$ cat src/rtl/pattern_event_mon_if.sv
// Bundle of the pattern monitor's functional signals.
//   pattern   : detection flag from the upstream sequence detector
//   clr       : synchronous clear of statistics and burst FSM
//   clr_alarm : acknowledge of the sticky alarm
//   det_cnt   : saturating detection count
//   last_gap  : cycles between the two most recent detections
//   gap_valid : last_gap holds a real measurement
//   burst     : one-cycle pulse when a burst is found
//   alarm     : sticky burst flag
// master = stimulus/consumer side, slave = monitor side.
interface pattern_event_mon_if #(
  parameter int unsigned CNT_W = 16,
  parameter int unsigned GAP_W = 8
);
  logic             pattern;
  logic             clr;
  logic             clr_alarm;
  logic [CNT_W-1:0] det_cnt;
  logic [GAP_W-1:0] last_gap;
  logic             gap_valid;
  logic             burst;
  logic             alarm;

  modport master (
    output pattern, clr, clr_alarm,
    input  det_cnt, last_gap, gap_valid, burst, alarm
  );

  modport slave (
    input  pattern, clr, clr_alarm,
    output det_cnt, last_gap, gap_valid, burst, alarm
  );
endinterface

$ cat src/rtl/pattern_event_mon.sv
// Detection statistics and burst alarm for an upstream pattern detector.
// Counts detections, measures the gap between the two most recent ones and
// raises a sticky alarm when BURST_N detections fall within WINDOW cycles.
// Ports:
//   clk : clock, all state on rising edge
//   rst : synchronous active-high reset
//   bus : pattern_event_mon_if.slave (pattern/clr/clr_alarm in,
//         det_cnt/last_gap/gap_valid/burst/alarm out, all registered)
module pattern_event_mon #(
  parameter int unsigned CNT_W   = 16,
  parameter int unsigned GAP_W   = 8,
  parameter int unsigned BURST_N = 3,
  parameter int unsigned WINDOW  = 16
) (
  input  logic                clk,
  input  logic                rst,
  pattern_event_mon_if.slave  bus
);

  localparam int unsigned     GAP_XW     = GAP_W + 1;
  localparam logic [CNT_W-1:0] CNT_MAX   = '1;
  localparam logic [GAP_W-1:0] GAP_MAX   = '1;
  localparam logic [3:0]       BURST_HITS = 4'(BURST_N);
  localparam logic [7:0]       WIN_LAST   = 8'(WINDOW - 1);

  typedef enum logic [1:0] {
    IDLE  = 2'd0,
    TRACK = 2'd1,
    HOLD  = 2'd2
  } state_e;

  state_e           state_q, state_d;
  logic [3:0]       hits_q, hits_d;
  logic [7:0]       win_q, win_d;
  logic [CNT_W-1:0] det_cnt_q, det_cnt_d;
  logic [GAP_W-1:0] since_q, since_d;
  logic [GAP_W-1:0] last_gap_q, last_gap_d;
  logic             gap_valid_q, gap_valid_d;
  logic             seen_q, seen_d;
  logic             burst_q, burst_d;
  logic             alarm_q, alarm_d;

  logic             det;
  logic [GAP_XW-1:0] gap_ext;
  logic [GAP_W-1:0] gap_meas;
  logic [7:0]       win_nxt;

  // A detection coinciding with clr is dropped.
  assign det      = bus.pattern & ~bus.clr;
  assign gap_ext  = {1'b0, since_q} + GAP_XW'(1);
  assign gap_meas = gap_ext[GAP_W] ? GAP_MAX : gap_ext[GAP_W-1:0];
  // Cycles elapsed since the first detection of the current window.
  assign win_nxt  = win_q + 8'd1;

  // Next-state and statistics logic.
  always_comb begin
    state_d     = state_q;
    hits_d      = hits_q;
    win_d       = win_q;
    det_cnt_d   = det_cnt_q;
    since_d     = since_q;
    last_gap_d  = last_gap_q;
    gap_valid_d = gap_valid_q;
    seen_d      = seen_q;
    burst_d     = 1'b0;
    alarm_d     = alarm_q;

    if (det) begin
      if (det_cnt_q != CNT_MAX) det_cnt_d = det_cnt_q + CNT_W'(1);
      since_d = '0;
      seen_d  = 1'b1;
      // The very first detection only arms the gap measurement.
      if (seen_q) begin
        last_gap_d  = gap_meas;
        gap_valid_d = 1'b1;
      end
    end else if (since_q != GAP_MAX) begin
      since_d = since_q + GAP_W'(1);
    end

    case (state_q)
      IDLE: begin
        if (det) begin
          state_d = TRACK;
          hits_d  = 4'd1;
          win_d   = 8'd0;
        end
      end
      TRACK: begin
        win_d = win_nxt;
        // Completing the burst wins over the window closing on this edge.
        if (det && (hits_q + 4'd1 == BURST_HITS)) begin
          state_d = HOLD;
          hits_d  = hits_q + 4'd1;
          burst_d = 1'b1;
          alarm_d = 1'b1;
        end else if (win_nxt == WIN_LAST) begin
          state_d = IDLE;
          hits_d  = 4'd0;
          win_d   = 8'd0;
        end else if (det) begin
          hits_d = hits_q + 4'd1;
        end
      end
      HOLD: begin
        if (bus.clr_alarm) begin
          alarm_d = 1'b0;
          if (det) begin
            state_d = TRACK;
            hits_d  = 4'd1;
            win_d   = 8'd0;
          end else begin
            state_d = IDLE;
            hits_d  = 4'd0;
            win_d   = 8'd0;
          end
        end
      end
      default: begin
        state_d = IDLE;
        hits_d  = 4'd0;
        win_d   = 8'd0;
      end
    endcase

    // clr wipes everything and beats clr_alarm.
    if (bus.clr) begin
      state_d     = IDLE;
      hits_d      = 4'd0;
      win_d       = 8'd0;
      det_cnt_d   = '0;
      since_d     = '0;
      last_gap_d  = '0;
      gap_valid_d = 1'b0;
      seen_d      = 1'b0;
      burst_d     = 1'b0;
      alarm_d     = 1'b0;
    end
  end

  // State register.
  always_ff @(posedge clk) begin
    if (rst) begin
      state_q     <= IDLE;
      hits_q      <= 4'd0;
      win_q       <= 8'd0;
      det_cnt_q   <= '0;
      since_q     <= '0;
      last_gap_q  <= '0;
      gap_valid_q <= 1'b0;
      seen_q      <= 1'b0;
      burst_q     <= 1'b0;
      alarm_q     <= 1'b0;
    end else begin
      state_q     <= state_d;
      hits_q      <= hits_d;
      win_q       <= win_d;
      det_cnt_q   <= det_cnt_d;
      since_q     <= since_d;
      last_gap_q  <= last_gap_d;
      gap_valid_q <= gap_valid_d;
      seen_q      <= seen_d;
      burst_q     <= burst_d;
      alarm_q     <= alarm_d;
    end
  end

  assign bus.det_cnt   = det_cnt_q;
  assign bus.last_gap  = last_gap_q;
  assign bus.gap_valid = gap_valid_q;
  assign bus.burst     = burst_q;
  assign bus.alarm     = alarm_q;

endmodule

$ cat src/flat_wrapper.sv
// flat-port wrapper written by rule: the top's interface ports become plain ports
module pattern_event_mon_flat 
#(
  parameter int unsigned CNT_W   = 16,
  parameter int unsigned GAP_W   = 8,
  parameter int unsigned BURST_N = 3,
  parameter int unsigned WINDOW  = 16
)
  (clk, rst, bus_pattern, bus_clr, bus_clr_alarm, bus_det_cnt, bus_last_gap, bus_gap_valid, bus_burst, bus_alarm);
  pattern_event_mon_if #(.CNT_W(CNT_W), .GAP_W(GAP_W)) bus_i ();
  input  logic clk;
  input  logic rst;
  input wire logic [$bits(bus_i.pattern)-1:0] bus_pattern;
  input wire logic [$bits(bus_i.clr)-1:0] bus_clr;
  input wire logic [$bits(bus_i.clr_alarm)-1:0] bus_clr_alarm;
  output wire logic [$bits(bus_i.det_cnt)-1:0] bus_det_cnt;
  output wire logic [$bits(bus_i.last_gap)-1:0] bus_last_gap;
  output wire logic [$bits(bus_i.gap_valid)-1:0] bus_gap_valid;
  output wire logic [$bits(bus_i.burst)-1:0] bus_burst;
  output wire logic [$bits(bus_i.alarm)-1:0] bus_alarm;
  assign bus_i.pattern = bus_pattern;
  assign bus_i.clr = bus_clr;
  assign bus_i.clr_alarm = bus_clr_alarm;
  assign bus_det_cnt = bus_i.det_cnt;
  assign bus_last_gap = bus_i.last_gap;
  assign bus_gap_valid = bus_i.gap_valid;
  assign bus_burst = bus_i.burst;
  assign bus_alarm = bus_i.alarm;
  pattern_event_mon #(.CNT_W(CNT_W), .GAP_W(GAP_W), .BURST_N(BURST_N), .WINDOW(WINDOW)) u_core (.clk(clk), .rst(rst), .bus(bus_i));
endmodule
$ cat config.mk
export PLATFORM = asap7
export DESIGN_NAME = pattern_event_mon_flat
export DESIGN_NICKNAME = d
export VERILOG_FILES = /design/src/rtl/pattern_event_mon_if.sv /design/src/rtl/pattern_event_mon.sv /design/src/flat_wrapper.sv
export SDC_FILE = /design/constraint.sdc
export NUM_CORES = 1
export LEC_CHECK = 0
export BUFFER_PORTS_ARGS = -buffer_cell BUFx2_ASAP7_75t_R
export CAP_MARGIN = 40
export CORE_ASPECT_RATIO = 0.8
export CORE_UTILIZATION = 45
export CORNER = WC
export DETAILED_ROUTE_END_ITERATION = 10
export PLACE_DENSITY_LB_ADDON = 0.05
export SYNTH_ARGS = -nofsm -noshare
export SYNTH_HDL_FRONTEND = slang
export SYNTH_SLANG_ARGS = --single-unit
$ cat constraint.sdc
# times in ps, capacitances in fF
create_clock -name clk -period 1300 [get_ports clk]
set_input_delay 325 -clock clk [delete_from_list [all_inputs] [get_ports clk]]
set_output_delay 325 -clock clk [all_outputs]
set_load 1 [all_outputs]
==> results of run 1 <==
-- state kept, by name (all words and copies together) (netlist names) --
| signal | flops |
|---|---|
| u_core.bus.det_cnt | 16 |
| u_core.bus.last_gap | 8 |
| u_core.since_q | 8 |
| u_core.win_q | 8 |
| u_core.hits_q | 4 |
| u_core.state_q | 2 |
| u_core.bus.alarm | 1 |
| u_core.bus.burst | 1 |
| u_core.bus.gap_valid | 1 |
| u_core.seen_q | 1 |
-- metal layers --
metal	wire [um]	share of wire, %	track usage [%]
M3	252	42	10.88
M2	290	48	15.80
M5	18	3.0	1.817
M4	36	6.0	2.004
M6	0	0	0
M7	0	0	0
-- how the worst min path moves through the flow --
stage / startpoint / to / cells past startpoint
after floorplan: u_core.bus.det_cnt[15] / u_core.bus.det_cnt[15] / 1
after global placement: u_core.bus.det_cnt[15] / u_core.bus.det_cnt[15] / 1
after detailed placement: u_core.bus.det_cnt[15] / u_core.bus.det_cnt[15] / 1
after CTS: u_core.bus.det_cnt[15] / u_core.bus.det_cnt[15] / 1
after global routing: u_core.bus.det_cnt[15] / u_core.bus.det_cnt[15] / 1
final: u_core.bus.det_cnt[15] / u_core.bus.det_cnt[15] / 1
-- power by group --
part           internal, uW  switching, uW  total, uW
registers              35.9          0.296       36.4
logic                  1.41           2.06       3.85
clock network          7.30           11.1       18.4
-- layout by cell type (no fill, tap or decap), types with 3 or more instances in the layout --
cell	Yosys	routed
DFFHQNx1	50	50
OR4x1	5	5
OAI21x1	18	18
XOR2x2	4	4
OA21x2	14	14
AOI21x1	8	8
NOR2x1	9	9
NAND2x1	18	18
AND3x1	10	10
OR3x1	19	19
OA211x2	21	21
AO21x1	9	9
OR2x2	6	6
AO32x1	3	3
AND2x2	15	15
BUFx2	27	38
INVx1	39	39
-- cells by family after synthesis --
logic type / Yosys count
simple gates: 93
compound gates: 76
buf+inv: 68
flops: 50
xor+xnor: 6
-- cell type report --
cell class / instances / area (um^2)
inverters: 39 / 1.706
repair buffers: 32 / 2.333
flip-flops and latches: 50 / 14.58
well taps: 58 / 1.691
fillers: 434 / 39.51
clock buffers: 8 / 0.7582
multi-input cells: 175 / 18.06
-- stage by stage --
step | instances | hold slack (ps)
after floorplan | 293 | 80.98
after global placement | 354 | 83.23
after detailed placement | 354 | 83.95
after CTS | 362 | 82.51
after global routing | 362 | 85.09
final | 362 | 82.02
==> flow_summary.json, run 1 <==
{
  "status": "complete, no violations",
  "num_rows": 29,
  "synth_area_um2": 36.61,
  "placed_cell_area_um2": 38.37,
  "first_global_vias": 2166,
  "critical_path.max_stage_delay_ps": 129,
  "synth_cell_types": 28,
  "synth_nets": 298,
  "regToRegEndpoint": "u_core.bus.det_cnt[2]",
  "async_flop_share_pct": 0,
  "area_growth_pct": 6.891,
  "core_um2": 78.64,
  "period_share_pct": 45.89,
  "yosysMostFrequentCell": "DFFHQNx1",
  "setup.worst_path.end": "bus_det_cnt[9]",
  "finClkSkew_ps": 9.608,
  "drt-initial-drc-count": 139,
  "initial_core_util_pct": 46.55,
  "clock_sinks": 50,
  "criticalPathCategory": "register to output port",
  "setup_ws_ps": 703.5,
  "tightest_slew_ps": 186.5,
  "synth_area_leaders": "DFFHQNx1 (40%), OA211x2 (6.7%), OAI21x1 (5.7%)",
  "setup_viol": 0,
  "routedWlPerCell_um": 1.652,
  "synthSimpleGateAreaFrac_pct": 23.58,
  "h-tree-depth": 2,
  "fin_nets": 308,
  "synth_top_area_share_pct": 39.82,
  "power_uw": 58.59,
  "cts_setup_buffers": 0,
  "yosysWarningCount": 1,
  "cp.arrival_ps": 272,
  "vdd_ir_drop_max_mv": 0.4746,
  "cts_buffer_depth": 2,
  "dr.pass1.iters": 3,
  "drive_above_1_share_pct": 35.20,
  "io_buffers": 31,
  "synth_compound_area_share_pct": 23.14,
  "overflow": 0,
  "cp_max_fo": 7,
  "grt_max_degree": 39,
  "grt_pass1_wl_um": 990,
  "crit_cells": 2,
  "setup_tns_ps": 0,
  "synthTopCellsByCount": "DFFHQNx1 (50), INVx1 (39), BUFx2 (27)",
  "viasPerCell": 6.591,
  "hpwlAfterDp_um": 438,
  "clk_pin_slew_ps": 67,
  "ys.flop_type": "DFFHQNx1",
  "cpMaxStageDelayCell": "DFFHQNx1",
  "synth_comb_area_leader": "simple AND/OR/NAND/NOR gates",
  "post-route-util_pct": 49.76,
  "cp_top_family": "flip-flops",
  "vias": 2386,
  "yosysTopAreaCell": "DFFHQNx1",
  "worstPathRequired_ps": 975,
  "rsz0062_at_grt": "false",
  "drv_slew": 0,
  "cts_tree": "built",
  "drtAntennaViolNets": 0,
  "place.gp.congestion": 0.5311,
  "die_area_um2": 121.7,
  "slew_headroom_pct": 41.70,
  "synth_area_per_cell_um2": 0.1249,
  "p_leak_uw": 0.5253,
  "clk_latency_ps": 86,
  "min_path_type": "register to register",
  "post-place-ws_ps": 639.5,
  "p_per_area_nw_per_um2": 1497,
  "ff2ff_setup_slack_ps": 812,
  "cts_buffers": 5,
  "r2r_start": "u_core.bus.det_cnt[9]",
  "netlist_instances": 293,
  "cts.hold.buffers_added": 0,
  "cts_resized": 0,
  "insertedDiodeCount": 0,
  "crit_start": "u_core.bus.det_cnt[9]",
  "reg2regPathDepth": 5,
  "stdcell_area_um2": 39.13,
  "synthXorXnorAreaFrac_pct": 2.628,
  "cp.buffers_inverters": 2,
  "crit_path_end_kind": "output port",
  "ys_ff_latch": 50,
  "synth_fa_ha_area_share_pct": 0,
  "hold_viol_final": 0,
  "crit_chain": "INVx1, BUFx2",
  "wirelength_um": 598,
  "fin_crit_ps": 596.5,
  "max_freq_mhz": 1676,
  "worstSetupStartpointType": "register",
  "ios": 32,
  "maxCapViolCount": 0,
  "drt_drc_violations_left": 0,
  "die_w_um": 12.08,
  "die_h_um": 10.07,
  "ys_seq_area_share_pct": 39.82,
  "track_usage_pct": 6.238,
  "cts-root-buf": "BUFx2"
}
(Power assumes the default switching activity.)
==> inputs of run 2 (changes only) <==
- clock period: 1300 -> 620 ps (I/O delays scaled with it)
==> run 2 against run 1 <==
Effect of this change:
- non-clock buffer count grew 1
- die area is the same
- critical endpoint is now u_core.bus.det_cnt[2]
- final area shrank 0.26%
- hold slack gained 1.4 ps
- register-to-register slack lost 680 ps
- sequential power grew 110%
- combinational power grew 100%
- clock-buffer cell count shrank 1
- critical path depth grew 3
- setup slack lost 570 ps
- core utilization shrank 0.13 points
- sequential cell count is the same
==> flow_summary.json, run 2 (same netlist as run 1, synthesis figures left out) <==
{
  "clk_latency_ps": 84,
  "setup_ws_ps": 129.7,
  "fin_nets": 309,
  "worstPathRequired_ps": 683,
  "wirelength_um": 599,
  "max_freq_mhz": 2039,
  "die_w_um": 12.08,
  "io_buffers": 31,
  "fin_crit_ps": 490.3,
  "worstSetupStartpointType": "register",
  "die_h_um": 10.07,
  "hpwlAfterDp_um": 442.1,
  "drive_above_1_share_pct": 35.41,
  "final_cell_mix": "DFFHQNx1 (50), BUFx2 (40), INVx1 (39)",
  "criticalPathCategory": "register to register",
  "largest_register_ffs": 16,
  "first_global_vias": 2231,
  "min_from": "u_core.bus.det_cnt[15]",
  "vdd_ir_drop_max_mv": 1.066,
  "setup_viol": 0,
  "routedWlPerCell_um": 1.650,
  "insertedDiodeCount": 0,
  "cts_setup_buffers": 0,
  "final_common_cell": "DFFHQNx1",
  "drtAntennaViolNets": 0,
  "crit_start": "u_core.bus.det_cnt[9]",
  "num_rows": 29,
  "overflow": 0,
  "dr.pass1.iters": 4,
  "cts.hold.buffers_added": 0,
  "clk_pin_slew_ps": 67,
  "track_usage_pct": 6.304,
  "period_share_pct": 79.08,
  "stdcell_area_um2": 39.03,
  "viasPerCell": 6.601,
  "placed_cell_area_um2": 38.45,
  "grt_max_degree": 18,
  "area_growth_pct": 6.612,
  "p_per_area_nw_per_um2": 2976,
  "fillers": 411,
  "cts_buffers": 5,
  "post-place-ws_ps": 143.4,
  "cts_tree": "built",
  "clock_sinks": 50,
  "h-tree-depth": 2,
  "cp.arrival_ps": 554,
  "place.gp.congestion": 0.5327,
  "drt-initial-drc-count": 56,
  "core_um2": 78.64,
  "hold_viol_final": 0,
  "rsz0062_at_grt": "false",
  "drv_slew": 0,
  "min_path_type": "register to register",
  "cts_resized": 0,
  "cts-root-buf": "BUFx2",
  "die_area_um2": 121.7,
  "cts_buffer_depth": 2,
  "status": "complete, no violations",
  "grt_pass1_wl_um": 1010,
  "vias": 2396,
  "post-route-util_pct": 49.63,
  "initial_core_util_pct": 46.55,
  "instances_no_fill": 363,
  "setup_tns_ps": 0,
  "r2r_start": "u_core.bus.det_cnt[9]",
  "maxCapViolCount": 0,
  "finClkSkew_ps": 8.447,
  "slew_headroom_pct": 45.08,
  "crit_path_end_kind": "register",
  "cp_max_fo": 7,
  "p_leak_uw": 0.5226,
  "drt_drc_violations_left": 0,
  "placed_cells": 355,
  "tightest_slew_ps": 175.7,
  "ios": 32
}
## run 2: final cells by class
cell class	count	area (um^2)	area share [%]
multi-input cells	175	18.06	46.28
well taps	58	1.691	4.333
flip-flops and latches	50	14.58	37.36
clock inverters	1	0.07290	0.1868
clock buffers	7	0.5103	1.307
inverters	39	1.706	4.371
repair buffers	33	2.406	6.164
## run 2: metrics by stage
stage / power [uW] / hold slack [ps]
2_1_floorplan: 85.82 / 80.98
5_1_grt: 120.0 / 87.29
6_report: 116.2 / 83.40
4_1_cts: 117.2 / 83.98
3_3_place_gp: 87.08 / 84.14
3_5_place_dp: 87.12 / 85.42
## run 2: per-layer routing
| metal | up-vias | wire (um) | global-route usage, % |
|---|---|---|---|
| M6 | 0 | 0 | 0 |
| M3 | 85 | 262 | 11.29 |
| M4 | 24 | 39 | 2.069 |
| M7 | - | 0 | 0 |
| M5 | 0 | 16 | 1.817 |
| M2 | 1285 | 279 | 15.62 |
| M1 | 1002 | - | - |
## run 2: worst paths after layout
kind / endpoint / slack, ps / cells past startpoint
max: u_core.bus.det_cnt[2] / 130 / 5
min: u_core.bus.det_cnt[15] / 83 / 1
max reg2reg: u_core.bus.det_cnt[2] / 130 / 5
min reg2reg: u_core.bus.det_cnt[15] / 83 / 1
## run 2: worst max-delay path: stages (launching register included)
cell and delay (ps):
DFFHQNx1 128, OR4x2 97, OR5x2 105, OA211x2 65
XNOR2x2 47, AND2x2 27
## run 2: where the power goes
part / total [uW] / internal, uW / switching, uW
registers: 76.1 / 75.4 / 0.625
clock network: 32.3 / 9.53 / 22.8
logic: 7.75 / 2.99 / 4.37
==> inputs of run 3 (changes only) <==
- clock period: 620 -> 480 ps (I/O delays scaled with it)
==> run 3 against run 2 <==
Effect of this change:
- largest cell class unchanged
- first-iteration DRC count decreased by 29%
- sequential share of layout area down 0.86 points
- critical path depth unchanged
==> flow_summary.json, run 3 (same netlist as run 1, synthesis figures left out) <==
{
  "status": "complete, no violations",
  "viasPerCell": 6.581,
  "insertedDiodeCount": 0,
  "drv_slew": 0,
  "first_global_vias": 2237,
  "hold_depth": 2,
  "p_per_area_nw_per_um2": 3823,
  "dr.pass1.iters": 3,
  "initial_core_util_pct": 46.55,
  "min_from": "bus_pattern",
  "cts_buffers": 5,
  "clk_pin_slew_ps": 73,
  "final_cell_mix": "BUFx2 (50), DFFHQNx1 (50), INVx1 (39)",
  "critical_path.max_stage_delay_ps": 107,
  "criticalPathCategory": "register to register",
  "crit_path_end_kind": "register",
  "drive_above_1_share_pct": 37.85,
  "wl_m3_um": 259,
  "holdPathEnd": "u_core.seen_q",
  "h-tree-depth": 2,
  "cts_buffer_depth": 2,
  "hpwlAfterDp_um": 460.6,
  "regToRegEndpoint": "u_core.bus.det_cnt[10]",
  "cp.buffers_inverters": 0,
  "reg2regPathDepth": 5,
  "stdcell_area_um2": 39.95,
  "cpMaxStageDelayCell": "DFFHQNx1",
  "drt-m2-wl_um": 292,
  "tightest_slew_ps": 140.9,
  "overflow": 0,
  "p_leak_uw": 0.5410,
  "slew_headroom_pct": 55.97,
  "wirelength_um": 608,
  "hold_viol_final": 0,
  "crit_start": "u_core.bus.det_cnt[2]",
  "largest_register_ffs": 16,
  "cp.arrival_ps": 526,
  "io_buffers": 31,
  "drtAntennaViolNets": 0,
  "clock_sinks": 50,
  "cp_top_family": "simple AND/OR/NAND/NOR gates",
  "instances_no_fill": 375,
  "min_path_type": "primary input to register",
  "finClkSkew_ps": 10.06,
  "maxCapViolCount": 0,
  "cts_tree": "built",
  "cts-root-buf": "BUFx2",
  "fin_crit_ps": 462.9,
  "place.gp.congestion": 0.5607,
  "route.m4.wl_um": 38,
  "die_w_um": 12.08,
  "cts_resized": 0,
  "max_freq_mhz": 2160,
  "period_share_pct": 96.43,
  "drt-initial-drc-count": 40,
  "die_h_um": 10.07,
  "grt_pass1_wl_um": 1018,
  "setup_tns_ps": 0,
  "worstPathRequired_ps": 543,
  "worstSetupStartpointType": "register",
  "vias": 2468,
  "core_um2": 78.64,
  "vdd_ir_drop_max_mv": 1.142,
  "cp_max_fo": 11,
  "area_growth_pct": 9.121,
  "r2r_start": "u_core.bus.det_cnt[2]",
  "ios": 32,
  "placed_cell_area_um2": 39.32,
  "cts_setup_buffers": 0,
  "cts.hold.buffers_added": 0,
  "ff2ff_setup_slack_ps": 17,
  "placed_cells": 367,
  "die_area_um2": 121.7,
  "drt_drc_violations_left": 0,
  "crit_chain": "OR4x1, OR5x1, OR3x1, OAI21x1, OA211x2",
  "num_rows": 29,
  "setup_viol": 0,
  "routedWlPerCell_um": 1.621,
  "fin_nets": 321,
  "track_usage_pct": 6.337,
  "rsz0062_at_grt": "false",
  "clk_latency_ps": 87,
  "grt_max_degree": 24
}
==> run 3: per-stage QoR <==
step / setup WS, ps / util (%) / power, uW / hold WS, ps
final: 17.12 / 50.80 / 152.7 / 67.41
after global routing: 6.520 / 50.80 / 157.0 / 60.61
after CTS: 18.22 / 50.80 / 153.9 / 64.27
after detailed placement: 34.06 / 50.00 / 112.6 / 84.04
after global placement: 38.09 / 50.00 / 112.7 / 83.02
after floorplan: 7.154 / - / 110.7 / 80.98
==> run 3: worst reg2reg max path, stage by stage, from the launching register on <==
cell	delay [ps]
DFFHQNx1	107
OR4x1	83
OR5x1	83
OR3x1	95
OAI21x1	30
OA211x2	43
==> run 3: worst max-delay path by stage <==
| stage | endpoint | slack (ps) | cells past startpoint |
|---|---|---|---|
| after global placement | u_core.bus.det_cnt[11] | 38 | 5 |
| after CTS | u_core.bus.det_cnt[10] | 18 | 5 |
| after global routing | u_core.bus.det_cnt[10] | 7 | 5 |
| after floorplan | u_core.bus.det_cnt[3] | 7 | 7 |
| final | u_core.bus.det_cnt[10] | 17 | 5 |
| after detailed placement | u_core.bus.det_cnt[10] | 34 | 5 |
==> run 3: where the power goes <==
group | internal (uW) | switching, uW | total (uW) | leakage (uW)
clock | 12.9 | 31.3 | 44.2 | 0.00872
combinational | 4.07 | 5.92 | 10.4 | 0.406
sequential | 97.4 | 0.613 | 98.1 | 0.126
==> run 3: cell type report <==
| class | instances | area [um^2] |
|---|---|---|
| Timing Repair Buffer | 45 | 3.281 |
| Sequential cell | 50 | 14.58 |
| Clock inverter | 2 | 0.1458 |
| Multi-Input combinational cell | 175 | 18.06 |
| Inverter | 39 | 1.706 |
| Clock buffer | 6 | 0.4811 |
| Fill cell | 432 | 38.70 |
| Tap cell | 58 | 1.691 |
==> run 3: routing by layer <==
| layer | vias up | GRT usage [%] | share of wire (%) |
|---|---|---|---|
| M2 | 1330 | 16.28 | 48 |
| M6 | 0 | 0 | 0 |
| M4 | 20 | 2.133 | 6.3 |
| M1 | 1026 | - | - |
| M7 | - | 0 | 0 |
| M3 | 92 | 10.80 | 43 |
| M5 | 0 | 1.817 | 3.0 |
